File: src/rtl/pipe_pkg.sv
// pipe_pkg: shared constants and helpers for the elastic pipeline register chain.
//   DEFAULT_WIDTH : default data word width (32, the processor's word size)
//   occ_width()   : bit width needed to count 0..depth valid stages
package pipe_pkg;

  localparam int DEFAULT_WIDTH = 32;

  function automatic int occ_width(input int depth);
    return $clog2(depth + 1);
  endfunction

endpackage

File: src/rtl/pipe_reg_chain_if.sv
// pipe_reg_chain_if: upstream and downstream handshake bundle of one chain.
//   in_valid/in_ready/in_data    : upstream side (word enters stage 0)
//   out_valid/out_ready/out_data : downstream side (word leaves stage DEPTH-1)
//   occupancy                    : number of valid stages in the chain
//
// Handshake: a word moves across a side at the falling clock edge where that
// side's valid and ready are both high. A producer holding valid=1 while
// ready=0 must keep valid high and its data unchanged until the transfer.
// Ready may depend combinationally on the other side's ready; valid never
// depends on ready.
//
// Modports: master = environment around the chain, slave = the chain itself.
interface pipe_reg_chain_if
  import pipe_pkg::*;
#(
  parameter int WIDTH = DEFAULT_WIDTH,
  parameter int DEPTH = 1
);

  localparam int OCC_W = occ_width(DEPTH);

  logic             in_valid;
  logic             in_ready;
  logic [WIDTH-1:0] in_data;
  logic             out_valid;
  logic             out_ready;
  logic [WIDTH-1:0] out_data;
  logic [OCC_W-1:0] occupancy;

  modport master (
    output in_valid, in_data, out_ready,
    input  in_ready, out_valid, out_data, occupancy
  );

  modport slave (
    input  in_valid, in_data, out_ready,
    output in_ready, out_valid, out_data, occupancy
  );

endinterface

File: src/rtl/pipe_stage.sv
// pipe_stage: one stage of the elastic chain (valid bit + data register).
//   clk        : clock, registers update on the falling edge
//   reset      : synchronous active-high reset
//   flush      : synchronous squash, same effect as reset
//   load       : stage may take its predecessor's content this edge
//   prev_valid : valid bit offered by the predecessor
//   prev_data  : data word offered by the predecessor
//   valid      : this stage holds a word
//   data       : this stage's data register
module pipe_stage #(
  parameter int               WIDTH     = 32,
  parameter logic [WIDTH-1:0] RESET_VAL = '0
) (
  input  logic             clk,
  input  logic             reset,
  input  logic             flush,
  input  logic             load,
  input  logic             prev_valid,
  input  logic [WIDTH-1:0] prev_data,
  output logic             valid,
  output logic [WIDTH-1:0] data
);

  always_ff @(negedge clk) begin
    if (reset || flush) begin
      valid <= 1'b0;
      data  <= RESET_VAL;
    end else if (load) begin
      valid <= prev_valid;
      // A bubble moves forward but leaves the old word in place, so an
      // emptied output stage keeps showing its last word.
      if (prev_valid) begin
        data <= prev_data;
      end
    end
  end

endmodule

File: src/rtl/pipe_reg_chain.sv
// pipe_reg_chain: DEPTH-stage elastic register chain with valid/ready
// handshake, flush and occupancy count. Registers update on the falling edge.
//   WIDTH, DEPTH, RESET_VAL : word width, stage count (>=1), clear value
//   clk   : clock (falling edge active)
//   reset : synchronous active-high reset, wins over flush
//   flush : synchronous squash of every stage; blocks input that cycle
//   bus   : handshake bundle (slave side), see pipe_reg_chain_if
module pipe_reg_chain
  import pipe_pkg::*;
#(
  parameter int               WIDTH     = DEFAULT_WIDTH,
  parameter int               DEPTH     = 1,
  parameter logic [WIDTH-1:0] RESET_VAL = '0
) (
  input  logic            clk,
  input  logic            reset,
  input  logic            flush,
  pipe_reg_chain_if.slave bus
);

  localparam int OCC_W = occ_width(DEPTH);

  logic [DEPTH-1:0] v;
  logic [DEPTH-1:0] rdy;
  logic [WIDTH-1:0] d [DEPTH];
  logic             tail_full;
  logic             in_xfer;
  logic             out_xfer;
  logic [OCC_W-1:0] occ_q;

  // rdy[i] = ~v[i] | rdy[i+1], unrolled: stage i can load unless every
  // stage from i to the output is full and the output is stalled. Walking
  // from the output end keeps the chain free of self-referencing vectors.
  always_comb begin
    tail_full = 1'b1;
    rdy       = '0;
    for (int i = DEPTH - 1; i >= 0; i--) begin
      tail_full = tail_full & v[i];
      rdy[i]    = ~tail_full | bus.out_ready;
    end
  end

  assign bus.in_ready = rdy[0] & ~flush;
  assign in_xfer      = bus.in_valid & bus.in_ready;
  assign out_xfer     = v[DEPTH-1] & bus.out_ready;

  for (genvar i = 0; i < DEPTH; i++) begin : g_stage
    if (i == 0) begin : g_head
      pipe_stage #(.WIDTH(WIDTH), .RESET_VAL(RESET_VAL)) u_stage (
        .clk        (clk),
        .reset      (reset),
        .flush      (flush),
        .load       (rdy[0]),
        .prev_valid (in_xfer),
        .prev_data  (bus.in_data),
        .valid      (v[0]),
        .data       (d[0])
      );
    end else begin : g_body
      pipe_stage #(.WIDTH(WIDTH), .RESET_VAL(RESET_VAL)) u_stage (
        .clk        (clk),
        .reset      (reset),
        .flush      (flush),
        .load       (rdy[i]),
        .prev_valid (v[i-1]),
        .prev_data  (d[i-1]),
        .valid      (v[i]),
        .data       (d[i])
      );
    end
  end

  // Occupancy tracks transfers rather than summing v[], so it is a plain
  // up/down counter independent of DEPTH.
  always_ff @(negedge clk) begin
    if (reset || flush) begin
      occ_q <= '0;
    end else if (in_xfer && !out_xfer) begin
      occ_q <= occ_q + OCC_W'(1);
    end else if (!in_xfer && out_xfer) begin
      occ_q <= occ_q - OCC_W'(1);
    end
  end

  assign bus.occupancy = occ_q;
  assign bus.out_valid = v[DEPTH-1];
  assign bus.out_data  = d[DEPTH-1];

  // A stalled upstream word must stay presented and unchanged until it is
  // taken, unless a reset or flush squashes it.
  a_in_hold_stable : assert property (
    @(negedge clk)
    (bus.in_valid && !bus.in_ready && !reset && !flush)
      |=> (reset || flush || (bus.in_valid && $stable(bus.in_data)))
  );

  a_occ_range : assert property (
    @(negedge clk) disable iff (reset) (int'(occ_q) <= DEPTH)
  );

endmodule

File: src/flat_wrapper.sv
// flat-port wrapper written by rule: the top's interface ports become plain ports
module pipe_reg_chain_flat import pipe_pkg::*;
#(
  parameter int               WIDTH     = DEFAULT_WIDTH,
  parameter int               DEPTH     = 1,
  parameter logic [WIDTH-1:0] RESET_VAL = '0
)
  (clk, reset, flush, bus_in_valid, bus_in_data, bus_out_ready, bus_in_ready, bus_out_valid, bus_out_data, bus_occupancy);
  pipe_reg_chain_if #(.WIDTH(WIDTH), .DEPTH(DEPTH)) bus_i ();
  input  logic clk;
  input  logic reset;
  input  logic flush;
  input wire logic [$bits(bus_i.in_valid)-1:0] bus_in_valid;
  input wire logic [$bits(bus_i.in_data)-1:0] bus_in_data;
  input wire logic [$bits(bus_i.out_ready)-1:0] bus_out_ready;
  output wire logic [$bits(bus_i.in_ready)-1:0] bus_in_ready;
  output wire logic [$bits(bus_i.out_valid)-1:0] bus_out_valid;
  output wire logic [$bits(bus_i.out_data)-1:0] bus_out_data;
  output wire logic [$bits(bus_i.occupancy)-1:0] bus_occupancy;
  assign bus_i.in_valid = bus_in_valid;
  assign bus_i.in_data = bus_in_data;
  assign bus_i.out_ready = bus_out_ready;
  assign bus_in_ready = bus_i.in_ready;
  assign bus_out_valid = bus_i.out_valid;
  assign bus_out_data = bus_i.out_data;
  assign bus_occupancy = bus_i.occupancy;
  pipe_reg_chain #(.WIDTH(WIDTH), .DEPTH(DEPTH), .RESET_VAL(RESET_VAL)) u_core (.clk(clk), .reset(reset), .flush(flush), .bus(bus_i));
endmodule
File: config.mk
export PLATFORM = ihp-sg13g2
export DESIGN_NAME = pipe_reg_chain_flat
export DESIGN_NICKNAME = d
export VERILOG_FILES = /design/src/rtl/pipe_pkg.sv /design/src/rtl/pipe_reg_chain_if.sv /design/src/rtl/pipe_stage.sv /design/src/rtl/pipe_reg_chain.sv /design/src/flat_wrapper.sv
export SDC_FILE = /design/constraint.sdc
export NUM_CORES = 1
export LEC_CHECK = 0
export ABC_AREA = 1
export BUFFER_PORTS_ARGS = -buffer_cell sg13g2_buf_2
export CAP_MARGIN = 20
export CORE_UTILIZATION = 49
export CTS_BUF_LIST = sg13g2_buf_4
export DETAILED_ROUTE_END_ITERATION = 12
export PLACE_DENSITY = 0.78
export RECOVER_POWER = 25
export SKIP_LAST_GASP = 1
export SLEW_MARGIN = 20
export SYNTH_ARGS = -nofsm -noshare
export SYNTH_HDL_FRONTEND = slang
export SYNTH_HIERARCHICAL = 1
export SYNTH_SLANG_ARGS = --single-unit
File: constraint.sdc
create_clock -name clk -period 0.9 [get_ports clk]
set_input_delay 0.135 -clock clk [delete_from_list [all_inputs] [get_ports clk]]
set_output_delay 0.135 -clock clk [all_outputs]
set_load 0.005 [all_outputs]
After elaboration in Yosys (flattened, before gate mapping)
Cells that the tools add are included.
{ "classes": {"n_addsub": 2, "n_mul": 0, "div": 0, "magnitude_cmp": 0, "n_eq_ne": 0, "shift": 0, "n_mux": 2, "bitwise": 6, "n_reduce_logical": 7} }
{ "op_table": {"columns": ["operator", "n"], "rows": [
  ["AND 1 bit", 3],
  ["logical AND 1 bit", 2],
  ["logical NOT 1 bit", 2],
  ["2-to-1 mux 1 bit", 2],
  ["NOT 1 bit", 2],
  ["AND reduction 2 bit", 1],
  ["nonzero test 2 bit", 1],
  ["adder 1 bit (second input constant)", 1],
  ["logical OR 1 bit", 1],
  ["bitwise OR 1 bit", 1],
  ["subtractor 1 bit (second input constant)", 1]
]} }
{ "word_totals": {"reg_bits": 34, "latch_bits": 0, "ram_bits": 0, "mem_bits_ro": 0, "output_inout_bits": 35, "mem_count": 0} }

Depth between registers and ports, before layout
Gate-level depths: netlist of run 1.
{ "depth": {"ltp_word": 8, "depth_mapped": 9, "ltp_nobuf": 7} }

Cells and area by module
Netlist of run 1, hierarchy kept.
{ "modules_own_cells": {"columns": ["module", "instances", "cells_per_inst", "area_each_um2", "seq_area_each_um2"], "rows": [
  ["pipe_stage", 1, 246, 3627.0, 1616.6],
  ["pipe_reg_chain", 1, 21, 232.2, 49.0]
]} }

==> impl_metrics.toml, run 1 <==
[outcome]
status = "finished, violations left"
violations = "setup timing"

[power_and_ir_drop]
comb_power_share = 0.151
p_switching_w = 0.0009045
pwr-share-clk = 0.298
total_power_w = 0.003862
ir_drop_uv = 9159
cellLeakagePower_nw = 161.1
p_sw_frac = 0.2342
intPower_w = 0.002957
p_seq_frac = 0.551
powerDensity_mw_per_mm2 = 626.0

[timing]
setup_viol = 69
drv_fanout = 0
layout_setup_ws_ps = -438.9
maxSlewHeadroom = 0.9425
hold_violations = 0
rsz0062_at_grt = "yes"
worstMarginPinSlew_ps = 144.1
finalMaxSlewViolations = 0
skew_ps = 16.31

[hold_path]
min_path_type = "reg2reg"
hold_depth = 4
hold_path_end = "u_core/g_stage[0].g_head.u_stage/data[12]"
hp-start = "u_core/g_stage[0].g_head.u_stage/data[12]"

[clock_tree]
clock_sinks = 34
path_clk_slew_ps = 30
cts_buffers = 9
clock_path_buffers = 2
hold_buffers = 0
clock_latency_ps = 240
root_buffer = "buf_4"
cts_tree = "built"
cts_max_level = 3

[cells_and_area]
seq_area_mm2 = 0.001684
fin_cells = 489
drive_above_1_share = 0.4642
syn2layout_area_growth_pct = 59.85
final_nets = 522
diodes = 0
multi_input_area_mm2 = 0.001575
final_common_cell = "inv_1"
nFillCells = 294
final_cell_mix = "inv_1, buf_2, nand2_2"

[setup_path]
cp.arrival_ps = 1200
path_cells = "inv_4 > nor2_2 > buf_2 > nor2_2 > buf_1 > buf_2"
crit_cells = 6
r2r_start = "u_core/g_stage[0].g_head.u_stage/valid"
critPathLaunchType = "flop"
r2r_slack_ps = -140
crit_required_ps = 760
worst_setup_path_end_kind = "output pin"
critPathMaxStageDelay_ps = 190
crit_buf_inv = 4
path_class = "reg2out"
r2r-end = "u_core/g_stage[0].g_head.u_stage/data[6]"
critPathMaxFanout = 2
worstRegToRegCells = 10
critPathTopFamily = "buffers and inverters"
critPathSlowestCell = "dfrbpq_2"

[die]
dieArea_mm2 = 0.01531
dieWidth_um = 123.7
fp.coreArea_mm2 = 0.007679
fp.dieH_um = 123.7
start_util = 0.5026
row_count = 23
taps = 0
pin_count = 72

[logic_synthesis]
synthCells = 267
ys_types = 17
synth-warning-count = 5
yosysSeqAreaShare = 0.4316
synth_area_per_cell_um2 = 14.45
syn-cell-area_mm2 = 0.003859
synth_seq_cells = 34

[drt]
drt_iter0_markers = 120
first_pass_iters = 4
avgRoutedWirePerCell_um = 19.06
via_per_inst = 4.448
drc_errors = 0
wl_um = 9321
num_vias = 2175
drtAntennaViolNets = 0

[global_routing]
antenna_found_initial = 0
gr-total-overflow = 0
grt_pass1_vias = 2138
grt_start_max_net_pins = 9
grt_pass1_wl_um = 13850
track_usage = 0.08278

[flow_run]
drv_cap = 0

[placed_design]
dp.cells = 392
gp_congestion = 0.5043
io_buffers = 71
dp_hpwl_um = 5997
==> cells in the mapped netlist <==
master / instances / area (um2)
inv_1: 70 / 381.0
nand2_2: 62 / 675.0
dfrbpq_1: 34 / 1666
nand3_1: 33 / 299.4
nor2b_2: 30 / 381.0
nand2_1: 10 / 72.58
buf_8: 8 / 188.7
buf_2: 6 / 54.43
nor2_2: 3 / 32.66
nor2b_1: 3 / 27.22
tiehi: 2 / 14.52
a21oi_1: 1 / 9.072
inv_4: 1 / 10.89
nand2b_1: 1 / 9.072
nor2_1: 1 / 7.258
nor3_2: 1 / 16.33
xnor2_1: 1 / 14.52
==> routing by layer <==
| metal | GRT usage | wire length [um] | vias to the layer above |
|---|---|---|---|
| Metal1 | - | - | 1199 |
| Metal2 | 0.2457 | 5798 | 919 |
| Metal3 | 0.1048 | 3268 | 57 |
| Metal4 | 0 | 254 | 0 |
| Metal5 | 0 | 0 | - |
==> worst max path at each step <==
stage	start	to	slack, ps
final	u_core/g_stage[0].g_head.u_stage/valid	bus_in_ready	-440
after global placement	bus_in_valid	u_core/g_stage[0].g_head.u_stage/data[0]	-470
after floorplan	bus_out_ready	u_core/g_stage[0].g_head.u_stage/data[0]	-370
after global routing	u_core/g_stage[0].g_head.u_stage/valid	bus_in_ready	-500
after CTS	u_core/g_stage[0].g_head.u_stage/valid	bus_in_ready	-420
after detailed placement	bus_in_valid	u_core/g_stage[0].g_head.u_stage/data[28]	-500
==> kinds of logic (layout without fill, tap and decap cells) <==
| family | Yosys count | after routing | share of synthesized area |
|---|---|---|---|
| simple gates | 144 | 144 | 0.3940 |
| buf+inv | 85 | 275 | 0.1646 |
| flops | 34 | 34 | 0.4316 |
| other cells | 2 | 34 | 0.003761 |
| compound gates | 1 | 1 | 0.002351 |
| xor+xnor | 1 | 1 | 0.003761 |
==> flip-flops by register name, summed over array words and instances (netlist names) <==
name	count
u_core/g_stage.g_head.u_stage/valid	1
u_core/g_stage.g_head.u_stage/data	32
u_core/bus.occupancy	1
==> worst min-delay path, delay by kind of cell (launching register included) <==
kind                   cells  cell delay, ps
buffers and inverters      1              40
DFF                        1             170
and+or+nand+nor            3             100
==> per-stage QoR <==
step	setup slack, ps	setup TNS (ps)	hold WS [ps]	instance area (um2)	utilization
6_report	-438.9	-17130	354.8	6169	0.8034
5_1_grt	-496.1	-20250	375.4	6169	0.8034
4_1_cts	-423.4	-18200	356.8	6009	0.7826
3_5_place_dp	-502.2	-16010	339.2	5089	0.6628
3_3_place_gp	-467.6	-15480	338.1	5089	0.6628
2_1_floorplan	-371.2	-12070	297.5	4106	-
==> power by group through the flow <==
stage / Combinational, W / Sequential [W] / Clock (W)
after floorplan: 0.000265 / 0.00214 / 0.000169
after global placement: 0.000450 / 0.00214 / 0.000169
after detailed placement: 0.000459 / 0.00214 / 0.000169
after CTS: 0.000553 / 0.00212 / 0.00114
after global routing: 0.000626 / 0.00213 / 0.00132
final: 0.000582 / 0.00213 / 0.00115
==> timing repair <==
| item | CTS | global route |
|---|---|---|
| hold endpoints to repair | 0 | 0 |
| setup buffers | 36 | 16 |
| resized for setup | 36 | 15 |
| setup endpoints to repair | 69 | 69 |
| pin swaps | 9 | 3 |
==> layout make-up <==
type / count / share of cell area
timing repair buffer: 157 / 0.3112
clock buffer: 9 / 0.02118
clock inverter: 40 / 0.03529
sequential: 34 / 0.2729
inverter: 69 / 0.06412
tie: 34 / 0.04000
multi-input combinational: 146 / 0.2553
(Power assumes the default switching activity.)
==> run 2, diff against run 1 <==
--- a/config.mk
+++ b/config.mk
@@ -8,10 +8,10 @@
 export ABC_AREA = 1
 export BUFFER_PORTS_ARGS = -buffer_cell sg13g2_buf_2
 export CAP_MARGIN = 20
-export CORE_UTILIZATION = 49
+export CORE_UTILIZATION = 54
 export CTS_BUF_LIST = sg13g2_buf_4
 export DETAILED_ROUTE_END_ITERATION = 12
-export PLACE_DENSITY = 0.78
+export PLACE_DENSITY = 0.81
 export RECOVER_POWER = 25
 export SKIP_LAST_GASP = 1
 export SLEW_MARGIN = 20
==> constraint.sdc (replaced) <==
create_clock -name clk -period 1.3 [get_ports clk]
set_input_delay 0.195 -clock clk [delete_from_list [all_inputs] [get_ports clk]]
set_output_delay 0.195 -clock clk [all_outputs]
set_load 0.005 [all_outputs]
==> impl_metrics.toml, run 2 (synthesis gave the netlist of run 1 again) <==
[setup_path]
worst_setup_path_end_kind = "flop"
path_cells = "buf_16 > nor2_2 > buf_1 > nor3_2 > nand2_2 > buf_8 > buf_16 > nand2_2 > nand2_2 > nor2b_1"
critPathSlowestCell = "nor3_2"
cp-endpoint = "u_core/g_stage[0].g_head.u_stage/data[5]"
path_common_cell = "nand2_2"
critPathLaunch = "bus_out_ready"
cp.arrival_ps = 1050
critPathLaunchType = "input port"
r2r_start = "u_core/g_stage[0].g_head.u_stage/valid"
r2r-end = "u_core/g_stage[0].g_head.u_stage/data[5]"
path_class = "in2reg"
worstRegToRegCells = 10
crit_required_ps = 750
critPathMaxStageDelay_ps = 180
r2r_slack_ps = 140
critPathMaxFanout = 8

[placed_design]
dp.cells = 390
io_buffers = 71
dp_hpwl_um = 6087
dp_slack_ps = -419.3
gp_congestion = 0.5155

[die]
dieArea_mm2 = 0.01429
fp.dieH_um = 119.5
row_count = 21
dieWidth_um = 119.5
pin_count = 72
fp.coreArea_mm2 = 0.006668
taps = 0
start_util = 0.5788

[clock_tree]
clock_path_buffers = 2
path_clk_slew_ps = 30
root_buffer = "buf_4"
clock_latency_ps = 250
cts_tree = "built"
cts_buffers = 9
clock_sinks = 34
hold_buffers = 0
cts_max_level = 3

[cells_and_area]
diodes = 0
drive_above_1_share = 0.4699
final_cell_mix = "inv_1, buf_2, nand2_2"
regMostFlops = "u_core/g_stage.g_head.u_stage/data"
final_common_cell = "inv_1"
final_nets = 514
largest_reg_flops = 32
fin_cells = 481
syn2layout_area_growth_pct = 55.71

[power_and_ir_drop]
cellLeakagePower_nw = 109.7
pwr-share-clk = 0.316
p_switching_w = 0.0007028
intPower_w = 0.002029
ir_drop_uv = 10940
powerDensity_mw_per_mm2 = 454.6
comb_power_share = 0.145
p_sw_frac = 0.2572
p_seq_frac = 0.539

[drt]
wl_um = 11300
via_per_inst = 5.023
drtAntennaViolNets = 0
drt_iter0_markers = 280
num_vias = 2416
drc_errors = 0
first_pass_iters = 4
avgRoutedWirePerCell_um = 23.49

[timing]
setup_viol = 69
drv_fanout = 0
maxSlewHeadroom = 0.9166
skew_ps = 21.91
fin_setup_tns_ps = -9836
layout_setup_ws_ps = -299.2
worstMarginPinSlew_ps = 209.1
rsz0062_at_grt = "yes"
hold_violations = 0
finalMaxSlewViolations = 0

[global_routing]
track_usage = 0.09422
grt_pass1_wl_um = 14550
grt_start_max_net_pins = 9
grt_pass1_vias = 2163
antenna_found_initial = 0
gr-total-overflow = 0

[outcome]
status = "finished, violations left"
violations = "setup timing"

[flow_run]
drv_cap = 0

[hold_path]
min_path_type = "reg2reg"
## run 2: changes by cell type in the layout (fill, tap and decap cells not counted), sizes merged
cell,previous run,this run
buf,166,158
## run 2: power groups by stage
stage	registers (W)	clock network (W)	logic, W
after global routing	0.00147	0.000964	0.000424
final	0.00147	0.000862	0.000397
after floorplan	0.00148	0.000117	0.000184
after CTS	0.00147	0.000796	0.000363
after detailed placement	0.00148	0.000117	0.000294
after global placement	0.00148	0.000117	0.000286
## run 2: per-layer routing
layer | GRT usage | routed length (um)
Metal4 | 0.001664 | 1260
Metal5 | 0 | 4
Metal2 | 0.2733 | 6140
Metal3 | 0.1213 | 3895
## run 2: per-stage QoR
| step | hold slack (ps) | area (um2) | utilization | total power, W |
|---|---|---|---|---|
| final | 384.1 | 6009 | 0.9012 | 0.002732 |
| after global routing | 401.8 | 6009 | 0.9012 | 0.002861 |
| after CTS | 366.8 | 5857 | 0.8784 | 0.002629 |
| after detailed placement | 339.3 | 4959 | 0.7437 | 0.001894 |
| after global placement | 337.2 | 4959 | 0.7437 | 0.001885 |
| after floorplan | 329.9 | 4104 | - | 0.001783 |
## run 2: what timing repair did
action,in CTS,in global routing
pin swaps,5,3
gates resized for setup,37,14
setup buffers,34,12
endpoints found under the setup margin,69,69
## run 2: layout make-up
cell class	count	area [um2]
Tie cell	34	246.8
Clock buffer	9	130.6
Inverter	69	399.2
Timing Repair Buffer	149	1756
Fill cell	191	658.6
Multi-Input combinational cell	146	1575
Clock inverter	40	217.7
Sequential cell	34	1684
## run 2: worst min path at each step
stage | cells past startpoint | startpoint | to
floorplan | 4 | u_core/g_stage[0].g_head.u_stage/data[4] | u_core/g_stage[0].g_head.u_stage/data[4]
global placement | 4 | u_core/g_stage[0].g_head.u_stage/data[3] | u_core/g_stage[0].g_head.u_stage/data[3]
detailed placement | 4 | u_core/g_stage[0].g_head.u_stage/data[23] | u_core/g_stage[0].g_head.u_stage/data[23]
CTS | 4 | u_core/g_stage[0].g_head.u_stage/data[5] | u_core/g_stage[0].g_head.u_stage/data[5]
global route | 4 | u_core/g_stage[0].g_head.u_stage/data[9] | u_core/g_stage[0].g_head.u_stage/data[9]
finish | 4 | u_core/g_stage[0].g_head.u_stage/data[9] | u_core/g_stage[0].g_head.u_stage/data[9]
## run 2: critical path: cells and delay by family
kind / cells / cell delay, ps
and+or+nand+nor: 6 / 520
buffers and inverters: 4 / 340
==> run 3, diff against run 2 <==
--- a/config.mk
+++ b/config.mk
@@ -8,10 +8,9 @@
 export ABC_AREA = 1
 export BUFFER_PORTS_ARGS = -buffer_cell sg13g2_buf_2
 export CAP_MARGIN = 20
-export CORE_UTILIZATION = 54
-export CTS_BUF_LIST = sg13g2_buf_4
+export CORE_UTILIZATION = 53
 export DETAILED_ROUTE_END_ITERATION = 12
-export PLACE_DENSITY = 0.81
+export PLACE_DENSITY = 0.8
 export RECOVER_POWER = 25
 export SKIP_LAST_GASP = 1
 export SLEW_MARGIN = 20
==> impl_metrics.toml, run 3 (synthesis gave the netlist of run 1 again) <==
[outcome]
status = "finished, violations left"
violations = "setup timing"

[clock_tree]
clock_latency_ps = 230
clock_sinks = 34
cts_max_level = 3
hold_buffers = 0
root_buffer = "buf_4"
clock_path_buffers = 2
cts_tree = "built"
cts_buffers = 9
path_clk_slew_ps = 40

[timing]
hold_slack_ps = 352.8
finalMaxSlewViolations = 0
fin_setup_tns_ps = -7288
worstMarginPinSlew_ps = 145.1
hold_violations = 0
maxSlewHeadroom = 0.9421
rsz0062_at_grt = "yes"
setup_viol = 69
skew_ps = 19.35
layout_setup_ws_ps = -234.6
drv_fanout = 0

[drt]
drt_iter0_markers = 104
wl_um = 8031
first_pass_iters = 4
num_vias = 1994
drc_errors = 0
drtAntennaViolNets = 0
avgRoutedWirePerCell_um = 16.70
via_per_inst = 4.146

[die]
start_util = 0.5462
fp.coreArea_mm2 = 0.007065
dieWidth_um = 120.3
pin_count = 72
dieArea_mm2 = 0.01448
taps = 0
fp.dieH_um = 120.3
row_count = 22

[cells_and_area]
largest_reg_flops = 32
multi_input_area_mm2 = 0.001559
syn2layout_area_growth_pct = 50.45
nFillCells = 307
final_common_cell = "inv_1"
drive_above_1_share = 0.4615
diodes = 0
regMostFlops = "u_core/g_stage.g_head.u_stage/data"
final_nets = 514
seq_area_mm2 = 0.001689
final_cell_mix = "inv_1, buf_2, nand2_2"

[hold_path]
min_path_type = "reg2reg"

[global_routing]
grt_pass1_vias = 2022
gr-total-overflow = 0
antenna_found_initial = 0
grt_start_max_net_pins = 9
track_usage = 0.07589
grt_pass1_wl_um = 12220

[setup_path]
crit_required_ps = 1110
critPathLaunchType = "flop"
worst_setup_path_end_kind = "output pin"
critPathMaxFanout = 2
path_class = "reg2out"
cp.arrival_ps = 1340

[power_and_ir_drop]
ir_drop_uv = 4682
powerDensity_mw_per_mm2 = 448.2
cellLeakagePower_nw = 127.2

[placed_design]
io_buffers = 71
dp_slack_ps = -382.2
gp_congestion = 0.5110
dp_hpwl_um = 5838

[flow_run]
drv_cap = 0
run 3: final timing paths:
path | from | endpoint | slack, ps | cells past startpoint
worst max-delay path | u_core/g_stage[0].g_head.u_stage/valid | bus_in_ready | -230 | 5
worst min-delay path | u_core/g_stage[0].g_head.u_stage/data[14] | u_core/g_stage[0].g_head.u_stage/data[14] | 350 | 4
worst max register to register | u_core/g_stage[0].g_head.u_stage/valid | u_core/g_stage[0].g_head.u_stage/data[1] | 220 | 9
worst min register to register | u_core/g_stage[0].g_head.u_stage/data[14] | u_core/g_stage[0].g_head.u_stage/data[14] | 350 | 4
run 3: final cells by class:
class	instances	share of cell area
multi-input cells	146	0.2684
clock inverters	40	0.03750
inverters	69	0.06781
repair buffers	149	0.2703
tie cells	34	0.04250
flip-flops and latches	34	0.2909
clock buffers	9	0.02250
run 3: worst max-delay path: stages (launching register included):
cell	delay, ps
dfrbpq_2	200
inv_4	30
nor2_2	50
buf_1	80
nor2_2	40
buf_2	80
run 3: per-stage QoR:
step,area [um2],power (W),std cells,utilization
2_1_floorplan,4104,0.001783,299,-
3_3_place_gp,4968,0.001893,389,0.7031
3_5_place_dp,4968,0.001900,389,0.7031
4_1_cts,5666,0.002582,469,0.8020
5_1_grt,5806,0.002733,481,0.8218
6_report,5806,0.002602,481,0.8218
run 3: per-layer routing:
metal	global-route usage	wire length, um	vias to the layer above
Metal1	-	-	1175
Metal2	0.2055	4947	797
Metal4	0	57	0
Metal3	0.1096	3026	22
Metal5	0	0	-
run 3: power breakdown:
group	internal, W	total [W]	switching (W)
sequential	0.00146	0.00147	0.0000101
combinational	0.000195	0.000348	0.000152
clock	0.000350	0.000779	0.000429
total	0.00201	0.00260	0.000592
run 3: repair_timing:
action,CTS,global route
setup endpoints to repair,68,69
cloned,0,0
pin swaps,17,2
setup buffers,33,14
resized for setup,20,15
